### src/rtl/sprite_box_tracker.sv
// sprite_box_tracker: frame-synchronous hitbox/hurtbox generator for one fighter.
// Fighter state and position are latched on each frame_tick, and the box outputs
// stay stable until the next tick. The block also handles runtime facing, a
// hitbox that grows over the active frames, one-hit-per-attack consumption and
// clipping of the boxes to the screen edges.
module sprite_box_tracker #(
   parameter int COORD_W       = 10,
   parameter int SPRITE_WIDTH  = 64,
   parameter int SPRITE_HEIGHT = 128,
   parameter int SCREEN_W      = 640,
   parameter int SCREEN_H      = 480,
   parameter int HURT_MARGIN   = 10,
   parameter int REC_MARGIN    = 5,
   parameter int HIT_START_W   = 10,
   parameter int GROW_STEP     = 8,
   parameter int BASIC_W       = 30,
   parameter int BASIC_H       = 60,
   parameter int DIR_W         = 40,
   parameter int DIR_H         = 48
) (
   input  logic               clk,
   input  logic               rst,
   input  logic               frame_tick,
   input  logic [3:0]         state,
   input  logic [COORD_W-1:0] sprite_x,
   input  logic [COORD_W-1:0] sprite_y,
   input  logic               facing_left,
   input  logic               hit_ack,
   output logic [COORD_W-1:0] hitbox_x1,
   output logic [COORD_W-1:0] hitbox_x2,
   output logic [COORD_W-1:0] hitbox_y1,
   output logic [COORD_W-1:0] hitbox_y2,
   output logic [COORD_W-1:0] hurtbox_x1,
   output logic [COORD_W-1:0] hurtbox_x2,
   output logic [COORD_W-1:0] hurtbox_y1,
   output logic [COORD_W-1:0] hurtbox_y2,
   output logic               hitbox_active,
   output logic               hurtbox_active,
   output logic               boxes_valid
);

   // Two extra bits so that sums past the screen edge and negative left-facing
   // positions can both be represented before clipping.
   localparam int SW = COORD_W + 2;
   typedef logic signed [SW-1:0] s_t;

   localparam s_t L_ZERO       = s_t'(0);
   localparam s_t L_SPRITE_W   = s_t'(SPRITE_WIDTH);
   localparam s_t L_SPRITE_H   = s_t'(SPRITE_HEIGHT);
   localparam s_t L_XSCR       = s_t'(SCREEN_W);
   localparam s_t L_XMAX       = s_t'(SCREEN_W - 1);
   localparam s_t L_YMAX       = s_t'(SCREEN_H - 1);
   localparam s_t L_HURT_M     = s_t'(HURT_MARGIN);
   localparam s_t L_REC_M      = s_t'(REC_MARGIN);
   localparam s_t L_START      = s_t'(HIT_START_W);
   localparam s_t L_STEP       = s_t'(GROW_STEP);
   localparam s_t L_BASIC_W    = s_t'(BASIC_W);
   localparam s_t L_BASIC_H    = s_t'(BASIC_H);
   localparam s_t L_DIR_W      = s_t'(DIR_W);
   localparam s_t L_DIR_H      = s_t'(DIR_H);
   localparam s_t L_BASIC_YOFF = s_t'((SPRITE_HEIGHT - BASIC_H) / 2);
   localparam s_t L_DIR_YOFF   = s_t'((SPRITE_HEIGHT - DIR_H) / 2);

   // Latched context from the previous tick
   logic [3:0]         r_state;
   logic [3:0]         r_k;
   logic               r_spent;
   // Box registers, index order: hit x1,x2,y1,y2 then hurt x1,x2,y1,y2
   logic [COORD_W-1:0] r_box [0:7];
   logic               r_hitbox_active;
   logic               r_hurtbox_active;
   logic               r_boxes_valid;

   logic               w_new_active;
   logic               w_is_dir;
   logic               w_is_rec;
   logic               w_continue;
   logic [3:0]         w_k_next;
   logic               w_spent_next;
   s_t                 w_sx;
   s_t                 w_sy;
   s_t                 w_grow;
   s_t                 w_wmax;
   s_t                 w_w;
   s_t                 w_h;
   s_t                 w_yoff;
   s_t                 w_m;
   s_t                 w_raw  [0:7];
   logic [COORD_W-1:0] w_clip [0:7];
   logic               w_offscreen;
   logic               w_hit_ok;

   assign w_new_active = (state == 4'd4) || (state == 4'd7);
   assign w_is_dir     = (state == 4'd7);
   assign w_is_rec     = (state == 4'd5) || (state == 4'd8);

   // The same active attack seen on consecutive ticks advances the frame counter.
   // A landed hit (earlier, or acked on this very tick) stays consumed only
   // while that attack continues.
   assign w_continue   = w_new_active && (state == r_state);
   assign w_k_next     = !w_continue ? 4'd0 : ((r_k == 4'd15) ? 4'd15 : r_k + 4'd1);
   assign w_spent_next = w_continue && (r_spent || hit_ack);

   assign w_sx   = $signed({2'b00, sprite_x});
   assign w_sy   = $signed({2'b00, sprite_y});
   assign w_grow = L_START + $signed({{(SW-4){1'b0}}, w_k_next}) * L_STEP;
   assign w_wmax = w_is_dir ? L_DIR_W : L_BASIC_W;
   assign w_w    = (w_grow > w_wmax) ? w_wmax : w_grow;
   assign w_h    = w_is_dir ? L_DIR_H : L_BASIC_H;
   assign w_yoff = w_is_dir ? L_DIR_YOFF : L_BASIC_YOFF;
   assign w_m    = w_is_rec ? L_REC_M : L_HURT_M;

   // Unclipped box corners for the state being sampled
   always_comb begin
      w_raw[0] = w_sx + L_SPRITE_W;
      w_raw[1] = w_sx + L_SPRITE_W + w_w;
      if (facing_left) begin
         w_raw[0] = w_sx - w_w;
         w_raw[1] = w_sx;
      end
      w_raw[2] = w_sy + w_yoff;
      w_raw[3] = w_sy + w_yoff + w_h;
      w_raw[4] = w_sx + w_m;
      w_raw[5] = w_sx + L_SPRITE_W - w_m;
      w_raw[6] = w_sy;
      w_raw[7] = w_sy + L_SPRITE_H;
   end

   // Clip every corner to the visible area: x uses the screen width, y the height
   generate
      for (genvar gi = 0; gi < 8; gi++) begin : g_clip
         localparam s_t LIM = ((gi % 4) < 2) ? L_XMAX : L_YMAX;
         assign w_clip[gi] = (w_raw[gi] < L_ZERO) ? '0 :
                             (w_raw[gi] > LIM)    ? LIM[COORD_W-1:0] :
                                                    w_raw[gi][COORD_W-1:0];
      end
   endgenerate

   // A hitbox that starts wholly beyond the facing-side edge is never live,
   // even though clipping would give it a non-degenerate shape.
   assign w_offscreen = facing_left ? (w_raw[1] == L_ZERO) : (w_raw[0] >= L_XSCR);
   assign w_hit_ok    = w_new_active && !w_spent_next && !w_offscreen &&
                        (w_clip[0] < w_clip[1]) && (w_clip[2] < w_clip[3]);

   // Latch context and boxes on each tick; a hit ack between ticks only drops the hitbox
   always_ff @(posedge clk) begin
      if (rst) begin
         r_state          <= '0;
         r_k              <= '0;
         r_spent          <= 1'b0;
         r_hitbox_active  <= 1'b0;
         r_hurtbox_active <= 1'b0;
         r_boxes_valid    <= 1'b0;
         for (int i = 0; i < 8; i++) r_box[i] <= '0;
      end else begin
         r_boxes_valid <= frame_tick;
         if (frame_tick) begin
            r_state          <= state;
            r_k              <= w_k_next;
            r_spent          <= w_spent_next;
            r_hitbox_active  <= w_hit_ok;
            r_hurtbox_active <= 1'b1;
            for (int i = 0; i < 4; i++) r_box[i] <= w_new_active ? w_clip[i] : '0;
            for (int i = 4; i < 8; i++) r_box[i] <= w_clip[i];
         end else if (hit_ack) begin
            r_spent         <= 1'b1;
            r_hitbox_active <= 1'b0;
         end
      end
   end

   assign hitbox_x1      = r_box[0];
   assign hitbox_x2      = r_box[1];
   assign hitbox_y1      = r_box[2];
   assign hitbox_y2      = r_box[3];
   assign hurtbox_x1     = r_box[4];
   assign hurtbox_x2     = r_box[5];
   assign hurtbox_y1     = r_box[6];
   assign hurtbox_y2     = r_box[7];
   assign hitbox_active  = r_hitbox_active;
   assign hurtbox_active = r_hurtbox_active;
   assign boxes_valid    = r_boxes_valid;

endmodule

### config.mk
export PLATFORM = ihp-sg13g2
export DESIGN_NAME = sprite_box_tracker
export DESIGN_NICKNAME = d
export VERILOG_FILES = /design/src/rtl/sprite_box_tracker.sv
export SDC_FILE = /design/constraint.sdc
export NUM_CORES = 1
export LEC_CHECK = 0
export ABC_AREA = 1
export BUFFER_PORTS_ARGS = -buffer_cell sg13g2_buf_2
export CELL_PAD_IN_SITES_DETAIL_PLACEMENT = 1
export CELL_PAD_IN_SITES_GLOBAL_PLACEMENT = 1
export CORE_MARGIN = 25
export CORE_UTILIZATION = 46
export DETAILED_ROUTE_END_ITERATION = 12
export GPL_ROUTABILITY_DRIVEN = 0
export GPL_TIMING_DRIVEN = 0
export MAX_ROUTING_LAYER = Metal4
export PLACE_DENSITY = 0.84
export SLEW_MARGIN = 10
export SYNTH_ARGS = -nofsm -noshare
export SYNTH_HDL_FRONTEND = slang
export SYNTH_SLANG_ARGS = --single-unit
### constraint.sdc
create_clock -name clk -period 5.2 [get_ports clk]
set_input_delay 0.26 -clock clk [delete_from_list [all_inputs] [get_ports clk]]
set_output_delay 0.26 -clock clk [all_outputs]
set_load 0.005 [all_outputs]
# Word level (Yosys, flattened, before mapping)
# Memories as Yosys holds them, arrays and structs flattened.
# Index checks and enable logic that the tools add are counted.
# classes
add_sub_neg	10
mul	0
div_mod_pow	0
n_lt_le_gt_ge	20
n_eq_ne	6
shifts	0
n_mux	46
bitwise	8
n_reduce_logical	13
# ops
operator	count
$mux 10	28
$lt 12x1->1 const B	4
$gt 12x11->1 const B	3
$lt 11x1->1 const B	3
$mux 24	1
$gt 11x9->1 const B	2
$lt 10x10->1	2
$mux 4	5
$add 11x6->12	1
$add 12x9->12	1
$eq 4x3->1 const B	3
$ge 12x11->1 const B	1
$gt 12x10->1 const B	1
$logic_not 12->1	1
$sub 11x4->12	1
$add 10x4->11	1
$add 10x6->11	1
$add 10x7->11 const B	1
$add 10x8->11 const B	1
$gt 11x10->1 const B	1
$sub 10x8->11	1
$gt 10x9->1 const B	1
$lt 10x1->1 const B	1
$mux 1	10
other kinds (12)	28
# totals
reg_bits	12
latchBits	0
ram_bits	80
mem_bits_ro	0
inputBits	29
wordCells	110
mem_count	1
# mem_list
name	depth	width	read_ports	rd_ports_with_merged_regs	write_ports	line_no	rtl
r_box	8	10	8	0	8	69	logic [COORD_W-1:0] r_box [0:7];

# Depth between registers and ports, before layout
# Gate-level depths: netlist of run 1.
# depth
depth_word	16
ltp_mapped	30
mapped_depth_nobuf	30

# Worst setup path before layout of run 1
# No wires, ideal clock.
# synth_path
path_type	input -> register
from	input state[3]
to	register r_hitbox_active, in the netlist hitbox_active
arrival_ns	2.281
required_ns	5.081
slack_ns	2.800
path_stages	26
path_cell_list	xnor2_1 nand2_1 nor2_2 nand3_1 nand2b_1 nand2_1 nand2_2 nor2_2 xnor2_1 nor2b_2 nor2b_2 nand2_2 nand3_1 nand3_1 nor2_2 nand2_2 nand3_1 nand3_1 nand2_2 nand2_2 nand2_2 nand2_1 a21oi_1 nand3_1 nand2_1 nand2_1
# synth_via
elab_chain_len	16
# synth_lines
element	line_no	rtl
start: declaration	24	input logic [3:0] state,
$eq 4x3->1, on equally long branches	93, 94	
$logic_or 1x1->1	93	assign w_new_active = (state == 4'd4) || (state == 4'd7);
$logic_and 1x1->1	100	assign w_continue = w_new_active && (state == r_state);
$mux 4	101	assign w_k_next = !w_continue ? 4'd0 : ((r_k == 4'd15) ? 4'd15 : r_k + 4'd1);
$add 4x7->8	106	assign w_grow = L_START + $signed({{(SW-4){1'b0}}, w_k_next}) * L_STEP;
$gt 8x6->1	108	assign w_w = (w_grow > w_wmax) ? w_wmax : w_grow;
$mux 8	108	
$add 12x9->12 or $sub 10x8->11 (tied branches)	116, 118	
$mux 24	117	if (facing_left) begin
$gt 12x11->1 (tied with other cells)	134	(w_raw[gi] > LIM) ? LIM[COORD_W-1:0] :
$mux 10 or $mux 1 (tied branches)	134, 141	
$mux 10 or $logic_not 1->1 (tied branches)	133, 142	
$lt 10x10->1 or $logic_and 1x1->1 (tied branches)	143, 142	
$logic_and 1x1->1	142	assign w_hit_ok = w_new_active && !w_spent_next && !w_offscreen &&
$logic_and 1x1->1 (*)	143	(w_clip[0] < w_clip[1]) && (w_clip[2] < w_clip[3]);
$mux 1 (*)	157	if (frame_tick) begin
end signal: assignment	161	r_hitbox_active <= w_hit_ok;
end: declaration	70	logic r_hitbox_active;
# Every way passes the cells marked *; elsewhere a longest branch is shown, timed or not.
# A chain may end at the register's enable or synchronous reset.

# Worst setup path after layout of run 1
# layout_path
from	register r_k[0]
to	register r_hitbox_active, in the netlist hitbox_active
# layout_via
elab_chain_len	15
# layout_lines
element	line_no	rtl
start: declaration	66	logic [3:0] r_k;
start signal: assignment	159	r_k <= w_k_next;
$add 4x1->4 or $eq 4x4->1 (tied branches)	101	
$mux 4 (*) (2 in series)	101	
$add 4x7->8 (*)	106	
$gt 8x6->1	108	
$mux 8 (*)	108	
$add 12x9->12 or $sub 10x8->11 (tied branches)	116, 118	
$mux 24 (*)	117	
$gt 12x11->1 (tied with other cells)	134	
$mux 10 or $mux 1 (tied branches)	134, 141	
$mux 10 or $logic_not 1->1 (tied branches)	133, 142	
$lt 10x10->1 or $logic_and 1x1->1 (tied branches)	143, 142	
$logic_and 1x1->1 (*)	142	
$logic_and 1x1->1 (*)	143	
$mux 1 (*)	157	
# Marked as above.

==> results.yml, run 1 <==
clock_tree:
  clkLatencyLatePin_ps: 300
  clk_pin_slew_ps: 30
  ctsHtreeMaxLevel: 4
  cts_buffers: 17
  cts_tree: "done"
  cts.sinks: 90
  ctsHoldBuffers: 0
  ctsResizeCount: 0
  clockBufferDepth: 2
  cts_root_buffer: "buf_8"
  post-cts-setup-buffer-count: 0
pwr:
  switchingPower_mw: 0.3562
  power_frac_seq_pct: 52.9
  p_leak_nw: 459.6
  clkPwrFrac_pct: 36.8
  p_int_mw: 1.505
  vdd_ir_drop_max_v: 0.006169
  total_power_mw: 1.862
  power.density_mw_per_mm2: 154.4
  p_comb_share_pct: 10.3
  p_sw_share_pct: 19.13
critical_path:
  rr_worst_depth: 27
  cp_slowest_cell: "dfrbpq_1"
  cp-end-kind: "register"
  cp-startpoint: "r_k[0]"
  reg2reg_to: "hitbox_active"
  cpMostUsedCell: "nand2_1"
  critical_path_class: "register to register"
  startpoint_type: "register"
  r2r_setup_slack_ps: 2200
  arrival_ps: 3190
  r2r-start: "r_k[0]"
  critPathTopFamily: "simple AND/OR/NAND/NOR gates"
  cpPeakStageDelay_ps: 230
  path_buf_inv: 0
  required_ps: 5380
  worstPathMaxFanout: 8
layout:
  fin_nets: 948
  drive_above_1_share_pct: 16.79
  final_cell_mix: "inv_1, buf_2, nand2_1, o21ai_1"
  fin_cells: 923
  final_common_cell: "inv_1"
  diodes: 0
  area_growth_pct: 26.98
  multi_input_area_mm2: 0.004291
  register_area_mm2: 0.004409
  nFillCells: 1456
detailed_routing:
  vias: 5220
  postRouteAntennaNets: 0
  remaining_drc_errors: 0
  wl_per_cell_um: 28.39
  firstDrtPassIters: 4
  drt_iter0_markers: 344
  totalWireLength_mm: 26.21
  via_per_inst: 5.655
yosys:
  ys_seq_area_share_pct: 46.43
  synthDistinctLibCells: 29
  synth_area_mm2: 0.009497
  yosys_warnings: 1
  synth_cells: 681
  syn_area_per_cell_um2: 13.95
  synth-seq-cells: 90
floorplanning:
  pin_count: 112
  initial_utilization_pct: 47.47
  die-area_mm2: 0.03751
  die_y_um: 193.7
  well_tap_count: 0
  core-area_mm2: 0.02001
  die_w_um: 193.7
  rows: 37
global_routing:
  track_usage_pct: 13.06
  grt_pass1_wl_mm: 39.38
  antenna_found_initial: 0
  grt_max_degree: 17
  grt.overflow.total: 0
  grt_pass1_vias: 5420
timing:
  drv_fanout: 1
  final.setup.tns_ps: 0
  tightestPinTransition_ps: 316.1
  fin_ws_ps: 2196
  setup_viol: 0
  slew_headroom_pct: 87.39
  fin_skew_ps: 9.406
  fmax_mhz: 332.9
  finalHoldViolCount: 0
  finalCriticalPeriod_ps: 3004
  rsz0062_at_grt: "false"
  post-route-period-util_pct: 57.77
  drv_slew: 0
worst_hold_path:
  hold_start: "rst"
  hold_path.class: "input pin to register"
  holdPathStages: 2
  holdPathEnd: "hurtbox_active"
placement:
  dp.final_hpwl_mm: 21.45
  place_inst: 900
  pre_cts_ws_ps: 2090
  io_buffer_count: 105
flow_run:
  maxCapViolCount: 0
run_status:
  violations: "fanout limit"
  outcome: "finished, violations left"
power by group through the flow:
stage / clock [mW] / sequential, mW / combinational, mW
2_1_floorplan: 0 / 0.991 / 0.111
3_3_place_gp: 0 / 0.992 / 0.177
3_5_place_dp: 0 / 0.993 / 0.189
4_1_cts: 0.693 / 0.985 / 0.191
5_1_grt: 0.721 / 0.987 / 0.215
6_report: 0.685 / 0.985 / 0.192
metal layers:
metal	track usage, %	routed length [um]	up-vias
Metal1	-	-	2661
Metal2	25.08	14340	2429
Metal3	13.67	10790	130
Metal4	0.2639	1073	0
Metal5	-	0	-
how the worst max path moves through the flow:
stage,endpoint,slack [ps],depth (start not counted)
after floorplan,hitbox_active,2800,26
after global placement,hitbox_active,2150,26
after detailed placement,hitbox_active,2090,29
after CTS,hitbox_active,2250,26
after global routing,hitbox_active,1890,28
final,hitbox_active,2200,27
state kept, by name, summed over array words and instances, names as in the netlist:
| register | flops |
|---|---|
| boxes_valid | 1 |
| hitbox_active | 1 |
| hurtbox_active | 1 |
| r_box | 78 |
| r_k | 4 |
| r_spent | 1 |
| r_state | 4 |
through the flow:
stage,instance area (um2),util [%],hold WS [ps]
floorplan,10150,-,264.9
finish,12060,60.28,113.0
CTS,12060,60.28,90.29
global route,12060,60.28,97.53
global placement,11100,55.50,265.8
detailed placement,11280,56.37,268.6
kinds of logic (layout without fill, tap and decap cells):
family	after synthesis	in the layout	synth area share [%]
simple gates	239	239	20.94
compound gates	181	181	18.43
buf+inv	131	283	8.235
flops	90	90	46.43
xor+xnor	38	38	5.808
other cells	2	92	0.1529
worst register-to-register path: cells and delay by family, from the launching register on:
family | cells | stage delay, ps
AOI/OAI and AO/OA | 1 | 100
and+or+nand+nor | 25 | 2480
DFF | 1 | 230
xor gates and xnor gates | 1 | 100
cells in the mapped netlist, drive strengths merged:
library cell  number  area share (%)
a221oi             1            0.15
a22oi              7            0.80
xnor2             32             4.9
nand3             36             3.4
and3               2            0.27
nand2b            10            0.96
nor2              44             3.6
inv              104             6.0
xor2               6            0.92
nand4              8            0.92
buf               27             2.3
nor4               2            0.23
nand2            121             9.9
dfrbpq            90              46
and2               1           0.096
a21o              22             2.9
tiehi              1           0.076
a21oi             48             4.7
nor2b              9            0.94
tielo              1           0.076
o21ai            103             9.8
nor3               6            0.57
cell type report:
type | count | share of cell area, %
Buffer | 27 | 1.776
Clock buffer | 17 | 6.214
Clock inverter | 6 | 0.2708
Inverter | 104 | 4.710
Multi-Input combinational cell | 458 | 35.59
Sequential cell | 90 | 36.56
Tie cell | 92 | 5.537
Timing Repair Buffer | 129 | 9.344
Note: power is estimated with default switching activity, not from simulation.
==> run 2: changes to the inputs <==
ABC_AREA = 0   (was 1)
CORE_UTILIZATION = 44   (was 46)
PLACE_DENSITY = 0.79   (was 0.84)
clock period = 2.83 ns   (was 5.2 ns; I/O delays follow)
==> run 2 against run 1 <==
Net effect:
- the flow still finishes with violations (fanout limit)
- die area rose by 8.0%
- global-route usage is 0.15 points lower
- synthesized cell count grew 1.3%
- critical path depth down 11
- sequential cell count stayed put
- routed wire length up 6.2%
- sequential share of layout area down 1.8 points
- register-to-register slack got worse by 2000 ps
- area after synthesis is 6.0% higher
- first-iteration DRC count is 1.5% higher
- hold slack worse by 63 ps
- largest cell class is now multi-input combinational cells
==> results.yml, run 2 <==
run_status:
  outcome: "finished, violations left"
  violations: "fanout limit"
detailed_routing:
  postRouteAntennaNets: 0
  drt_iter0_markers: 349
  remaining_drc_errors: 0
  totalWireLength_mm: 27.83
  wl_per_cell_um: 29.61
  via_per_inst: 5.793
  wl_metal4_um: 962
  vias: 5445
  firstDrtPassIters: 4
  wl_metal3_mm: 12.61
  wl_metal2_mm: 14.26
critical_path:
  required_ps: 3000
  rr_worst_depth: 16
  cp_slowest_cell: "nor4_2"
  reg2reg_to: "hitbox_active"
  worstPathMaxFanout: 8
  cpPeakStageDelay_ps: 240
  r2r_setup_slack_ps: 220
  cp_cell_sequence: "xor2_1, nor4_2, buf_8, buf_1, nand2_1, a21oi_1, o21ai_1, buf_2, buf_1, o21ai_1, a21oi_2, nor3_2, mux2_1, a221oi_1, nor4_2, a22oi_1"
  critical_path_class: "register to register"
  startpoint_type: "register"
  cp-end-kind: "register"
  arrival_ps: 2780
  path_buf_inv: 4
  r2r-start: "r_state[2]"
  critPathTopFamily: "compound AO/OA/AOI/OAI gates"
floorplanning:
  pin_count: 112
  die_w_um: 201.3
  die-area_mm2: 0.04051
  die_y_um: 201.3
  well_tap_count: 0
  rows: 39
  core-area_mm2: 0.02222
  initial_utilization_pct: 45.31
placement:
  dp.final_hpwl_mm: 23.40
  io_buffer_count: 97
  place_inst: 917
yosys:
  netlist_top_cells_count: "dfrbpq_1, nand2_1, nor2_1"
  ys_seq_area_share_pct: 43.79
  yosysMostFrequentCell: "dfrbpq_1"
  yosys_warnings: 1
  synth_area_mm2: 0.01007
  synth_xor_area_share_pct: 6.488
  synth_compound_area_share_pct: 19.44
  synthDistinctLibCells: 39
  yosys.area.top_type: "dfrbpq_1"
  synth_cells: 690
  synthSimpleGateAreaFrac_pct: 22.71
  synth_comb_area_leader: "simple AND/OR/NAND/NOR gates"
  syn_area_per_cell_um2: 14.59
  synthTopCellsByArea: "dfrbpq_1, o21ai_1, a21oi_1"
  ys.flop_type: "dfrbpq_1"
  synth.area.mux_share_pct: 1.081
  synth-seq-cells: 90
  synth_top_area_share_pct: 43.79
clock_tree:
  clk_pin_slew_ps: 30
  clkLatencyLatePin_ps: 300
  cts_buffers: 17
  clockBufferDepth: 2
  cts_root_buffer: "buf_8"
  cts.sinks: 90
  ctsHoldBuffers: 0
  cts_tree: "done"
  ctsHtreeMaxLevel: 4
timing:
  slew_headroom_pct: 86.74
  tightestPinTransition_ps: 332.6
  post-route-period-util_pct: 92.35
  final.setup.tns_ps: 0
  fin_skew_ps: 3.489
  hold-worst-slack_ps: 49.49
  drv_slew: 0
  finalCriticalPeriod_ps: 2614
  fmax_mhz: 382.6
  finalHoldViolCount: 0
  rsz0062_at_grt: "false"
  drv_fanout: 1
  setup_viol: 0
flow_run:
  maxCapViolCount: 0
layout:
  area_growth_pct: 25.95
  diodes: 0
  fin_cells: 940
  top_regs: "r_box: 78 flops, r_k: 4 flops, r_state: 4 flops"
  fin_nets: 965
  final_common_cell: "buf_2"
  nFillCells: 1574
  largest_register_ffs: 78
  drive_above_1_share_pct: 15.21
  multi_input_area_mm2: 0.005013
  register_area_mm2: 0.004409
  regMostFlops: "r_box"
  final_cell_mix: "buf_2, dfrbpq_1, tiehi"
  fin_util_pct: 57.07
pwr:
  power.density_mw_per_mm2: 269.3
  vdd_ir_drop_max_v: 0.006335
  p_leak_nw: 569.5
global_routing:
  antenna_found_initial: 0
  grt_max_degree: 17
  track_usage_pct: 12.91
  grt.overflow.total: 0
  grt_pass1_vias: 5981
  grt_pass1_wl_mm: 42.47
worst_hold_path:
  hold_path.class: "input pin to register"
  hold_start: "state[0]"
  holdPathEnd: "r_state[0]"
  holdPathStages: 3
==> run 2: cell types whose count changed after synthesis, moves of 8 or more <==
| cell | previous run | this run |
|---|---|---|
| a21oi_1 | 46 | 70 |
| a22oi_1 | 7 | 17 |
| and2_1 | 1 | 12 |
| buf_1 | 23 | 45 |
| inv_1 | 103 | 25 |
| nand2_1 | 103 | 81 |
| nand2_2 | 18 | 1 |
| nand3_1 | 36 | 19 |
| nor2_1 | 38 | 80 |
| nor3_1 | 6 | 15 |
| o21ai_1 | 103 | 79 |
| or2_1 | 0 | 8 |
| xor2_1 | 6 | 17 |
==> run 2: power by group <==
| part | switching, mW | internal [mW] | total [mW] |
|---|---|---|---|
| Clock | 0.405 | 0.852 | 1.26 |
| Sequential | 0.0189 | 1.78 | 1.80 |
| Combinational | 0.222 | 0.135 | 0.357 |
==> run 2: logic make-up (layout without fill, tap and decap cells) <==
family | after synthesis | count (layout)
other cells | 2 | 92
mux | 6 | 6
compound gates | 198 | 198
buf+inv | 82 | 242
xor+xnor | 45 | 45
flops | 90 | 90
simple gates | 267 | 267
==> run 2: tightest hold or removal path, cell delays in order <==
cell,delay (ps)
buf_4,70
nand2_1,40
a21oi_1,50
==> run 2: final cells by class <==
class	count	share of cell area [%]
Clock inverter	6	0.2575
Inverter	25	1.073
Multi-Input combinational cell	516	39.53
Buffer	57	3.963
Sequential cell	90	34.77
Timing Repair Buffer	137	9.229
Tie cell	92	5.265
Clock buffer	17	5.909
==> run 2: per-layer routing <==
metal	global-route usage (%)	share of wire, %
Metal5	-	0
Metal2	22.87	51
Metal3	14.94	45
Metal4	0.3537	3.5
==> run 2: stage by stage <==
step / worst slack (ps) / power (mW) / instance area [um2]
floorplan: 794.0 / 2.026 / 10720
global placement: 524.5 / 2.140 / 11600
detailed placement: 111.6 / 2.169 / 11890
CTS: 152.2 / 3.436 / 12670
global route: 12.53 / 3.530 / 12680
finish: 216.4 / 3.415 / 12680
==> run 2: worst max-delay path by stage <==
stage	start	endpoint	slack (ps)	depth (start not counted)
6_report	r_state[2]	hitbox_active	220	16
3_3_place_gp	state[2]	hitbox_active	520	14
3_5_place_dp	state[2]	hitbox_active	110	17
2_1_floorplan	state[1]	hitbox_active	790	14
5_1_grt	r_state[2]	hitbox_active	10	16
4_1_cts	r_state[2]	hitbox_active	150	16
==> run 2: what timing repair did <==
| item | 4_1_cts | 5_1_grt |
|---|---|---|
| setup endpoints to repair | 0 | 1 |
| gates resized for setup | 0 | 1 |
| setup buffers | 0 | 0 |
==> run 3: changes to the inputs <==
HOLD_SLACK_MARGIN = 0.03   (was not set)
PLACE_DENSITY = not set   (was 0.79)
PLACE_DENSITY_LB_ADDON = 0.08   (was not set)
==> run 3 against run 2 <==
Net effect:
- the flow still finishes with violations (fanout limit)
- clock skew hardly changed
- power about the same
- via count increased by 1.2%
- die area unchanged
- register-to-register slack barely moved
- count of clock-buffer cells in the layout did not move
- clock power hardly changed
==> results.yml, run 3 (synthesis results as in run 2) <==
floorplanning:
  pin_count: 112
  well_tap_count: 0
  die-area_mm2: 0.04051
  die_y_um: 201.3
  initial_utilization_pct: 45.31
  core-area_mm2: 0.02222
  rows: 39
  die_w_um: 201.3
timing:
  fin_ws_ps: 202.0
  finalCriticalPeriod_ps: 2628
  fmax_mhz: 380.5
  drv_slew: 0
  post-route-period-util_pct: 92.86
  slew_headroom_pct: 86.24
  final.setup.tns_ps: 0
  drv_fanout: 1
  rsz0062_at_grt: "false"
  fin_skew_ps: 3.280
  finalHoldViolCount: 0
  setup_viol: 0
  tightestPinTransition_ps: 345.1
pwr:
  vdd_ir_drop_max_v: 0.007490
  switchingPower_mw: 0.6432
  clkPwrFrac_pct: 36.8
  p_leak_nw: 566.2
  power_frac_seq_pct: 52.8
  p_sw_share_pct: 18.85
  power.density_mw_per_mm2: 269.3
  p_int_mw: 2.769
  p_comb_share_pct: 10.4
layout:
  regMostFlops: "r_box"
  drive_above_1_share_pct: 15.11
  top_regs: "r_box: 78 flops, r_k: 4 flops, r_state: 4 flops"
  multi_input_area_mm2: 0.005006
  fin_nets: 965
  area_growth_pct: 25.88
  diodes: 0
  largest_register_ffs: 78
  final_common_cell: "buf_2"
  postLayoutCellArea_mm2: 0.01267
  fin_util_pct: 57.04
  nFillCells: 1601
  final_cell_mix: "buf_2, dfrbpq_1, tiehi"
  register_area_mm2: 0.004409
detailed_routing:
  via_per_inst: 5.860
  wl_metal3_mm: 12.38
  remaining_drc_errors: 0
  wl_per_cell_um: 29.93
  vias: 5508
  wl_metal2_mm: 14.92
  firstDrtPassIters: 4
  wl_metal4_um: 839
  totalWireLength_mm: 28.14
  drt_iter0_markers: 297
  postRouteAntennaNets: 0
placement:
  place_area_mm2: 0.01189
  io_buffer_count: 97
  pre_cts_ws_ps: 193.7
  dp.final_hpwl_mm: 23.32
critical_path:
  cp-end-kind: "register"
  worstPathMaxFanout: 8
  arrival_ps: 2800
  critical_path_class: "register to register"
  required_ps: 3010
  startpoint_type: "register"
global_routing:
  grt_pass1_vias: 5919
  grt_pass1_wl_mm: 42.33
  track_usage_pct: 12.94
  grt.overflow.total: 0
  grt_max_degree: 17
  antenna_found_initial: 0
clock_tree:
  ctsHoldBuffers: 0
  post-cts-setup-buffer-count: 0
  ctsHtreeMaxLevel: 4
  cts_root_buffer: "buf_8"
  cts_buffers: 17
  clk_pin_slew_ps: 30
  cts_tree: "done"
  clkLatencyLatePin_ps: 300
  cts.sinks: 90
  ctsResizeCount: 0
  clockBufferDepth: 2
flow_run:
  maxCapViolCount: 0
run_status:
  outcome: "finished, violations left"
  violations: "fanout limit"
worst_hold_path:
  hold_path.class: "input pin to register"
==> run 3: cell types whose count changed in the layout (fill, tap and decap cells not counted) <==
cell / delta
nor3_2: -1
nor3_1: +1
==> run 3: power groups by stage <==
stage	logic (mW)	registers, mW	clock network [mW]
final	0.355	1.80	1.26
after global routing	0.397	1.80	1.32
after CTS	0.354	1.80	1.27
after detailed placement	0.351	1.82	0
after global placement	0.326	1.81	0
after floorplan	0.213	1.81	0
==> run 3: layer usage <==
metal	up-vias	share of wire, %	track usage, %
Metal5	-	0	-
Metal4	0	3.0	0.3206
Metal3	111	44	14.75
Metal2	2576	53	23.26
Metal1	2821	-	-
==> run 3: worst paths after layout <==
path	startpoint	depth (start not counted)	end	slack, ps
min reg2reg	r_box[0][79]	1	r_box[0][79]	270
max reg2reg	r_state[1]	16	hitbox_active	200
max	r_state[1]	16	hitbox_active	200
min	state[0]	3	r_state[0]	40
==> run 3: worst max-delay path, stage by stage, from the launching register on <==
cell and delay, ps:
dfrbpq_1 180, xor2_1 110, nor4_2 210, buf_8 130
buf_1 180, nand2_1 160, a21oi_1 160, o21ai_1 110
buf_2 100, buf_1 150, o21ai_1 160, a21oi_2 140
nor3_1 210, mux2_1 150, a221oi_1 100, nor4_2 160
a22oi_1 90
==> run 3: area by class of cell <==
type	count	area share (%)
plain buffers	57	3.966
clock buffers	17	5.913
clock inverters	6	0.2577
inverters	25	1.074
multi-input cells	516	39.50
flip-flops and latches	90	34.79
tie cells	92	5.268
repair buffers	137	9.234
==> run 3: metrics by stage <==
step / hold slack, ps / cells / total power [mW]
floorplan: 251.4 / 780 / 2.026
global placement: 264.7 / 877 / 2.140
detailed placement: 271.2 / 917 / 2.167
CTS: 30.91 / 940 / 3.427
global route: 38.79 / 940 / 3.518
finish: 40.77 / 940 / 3.413
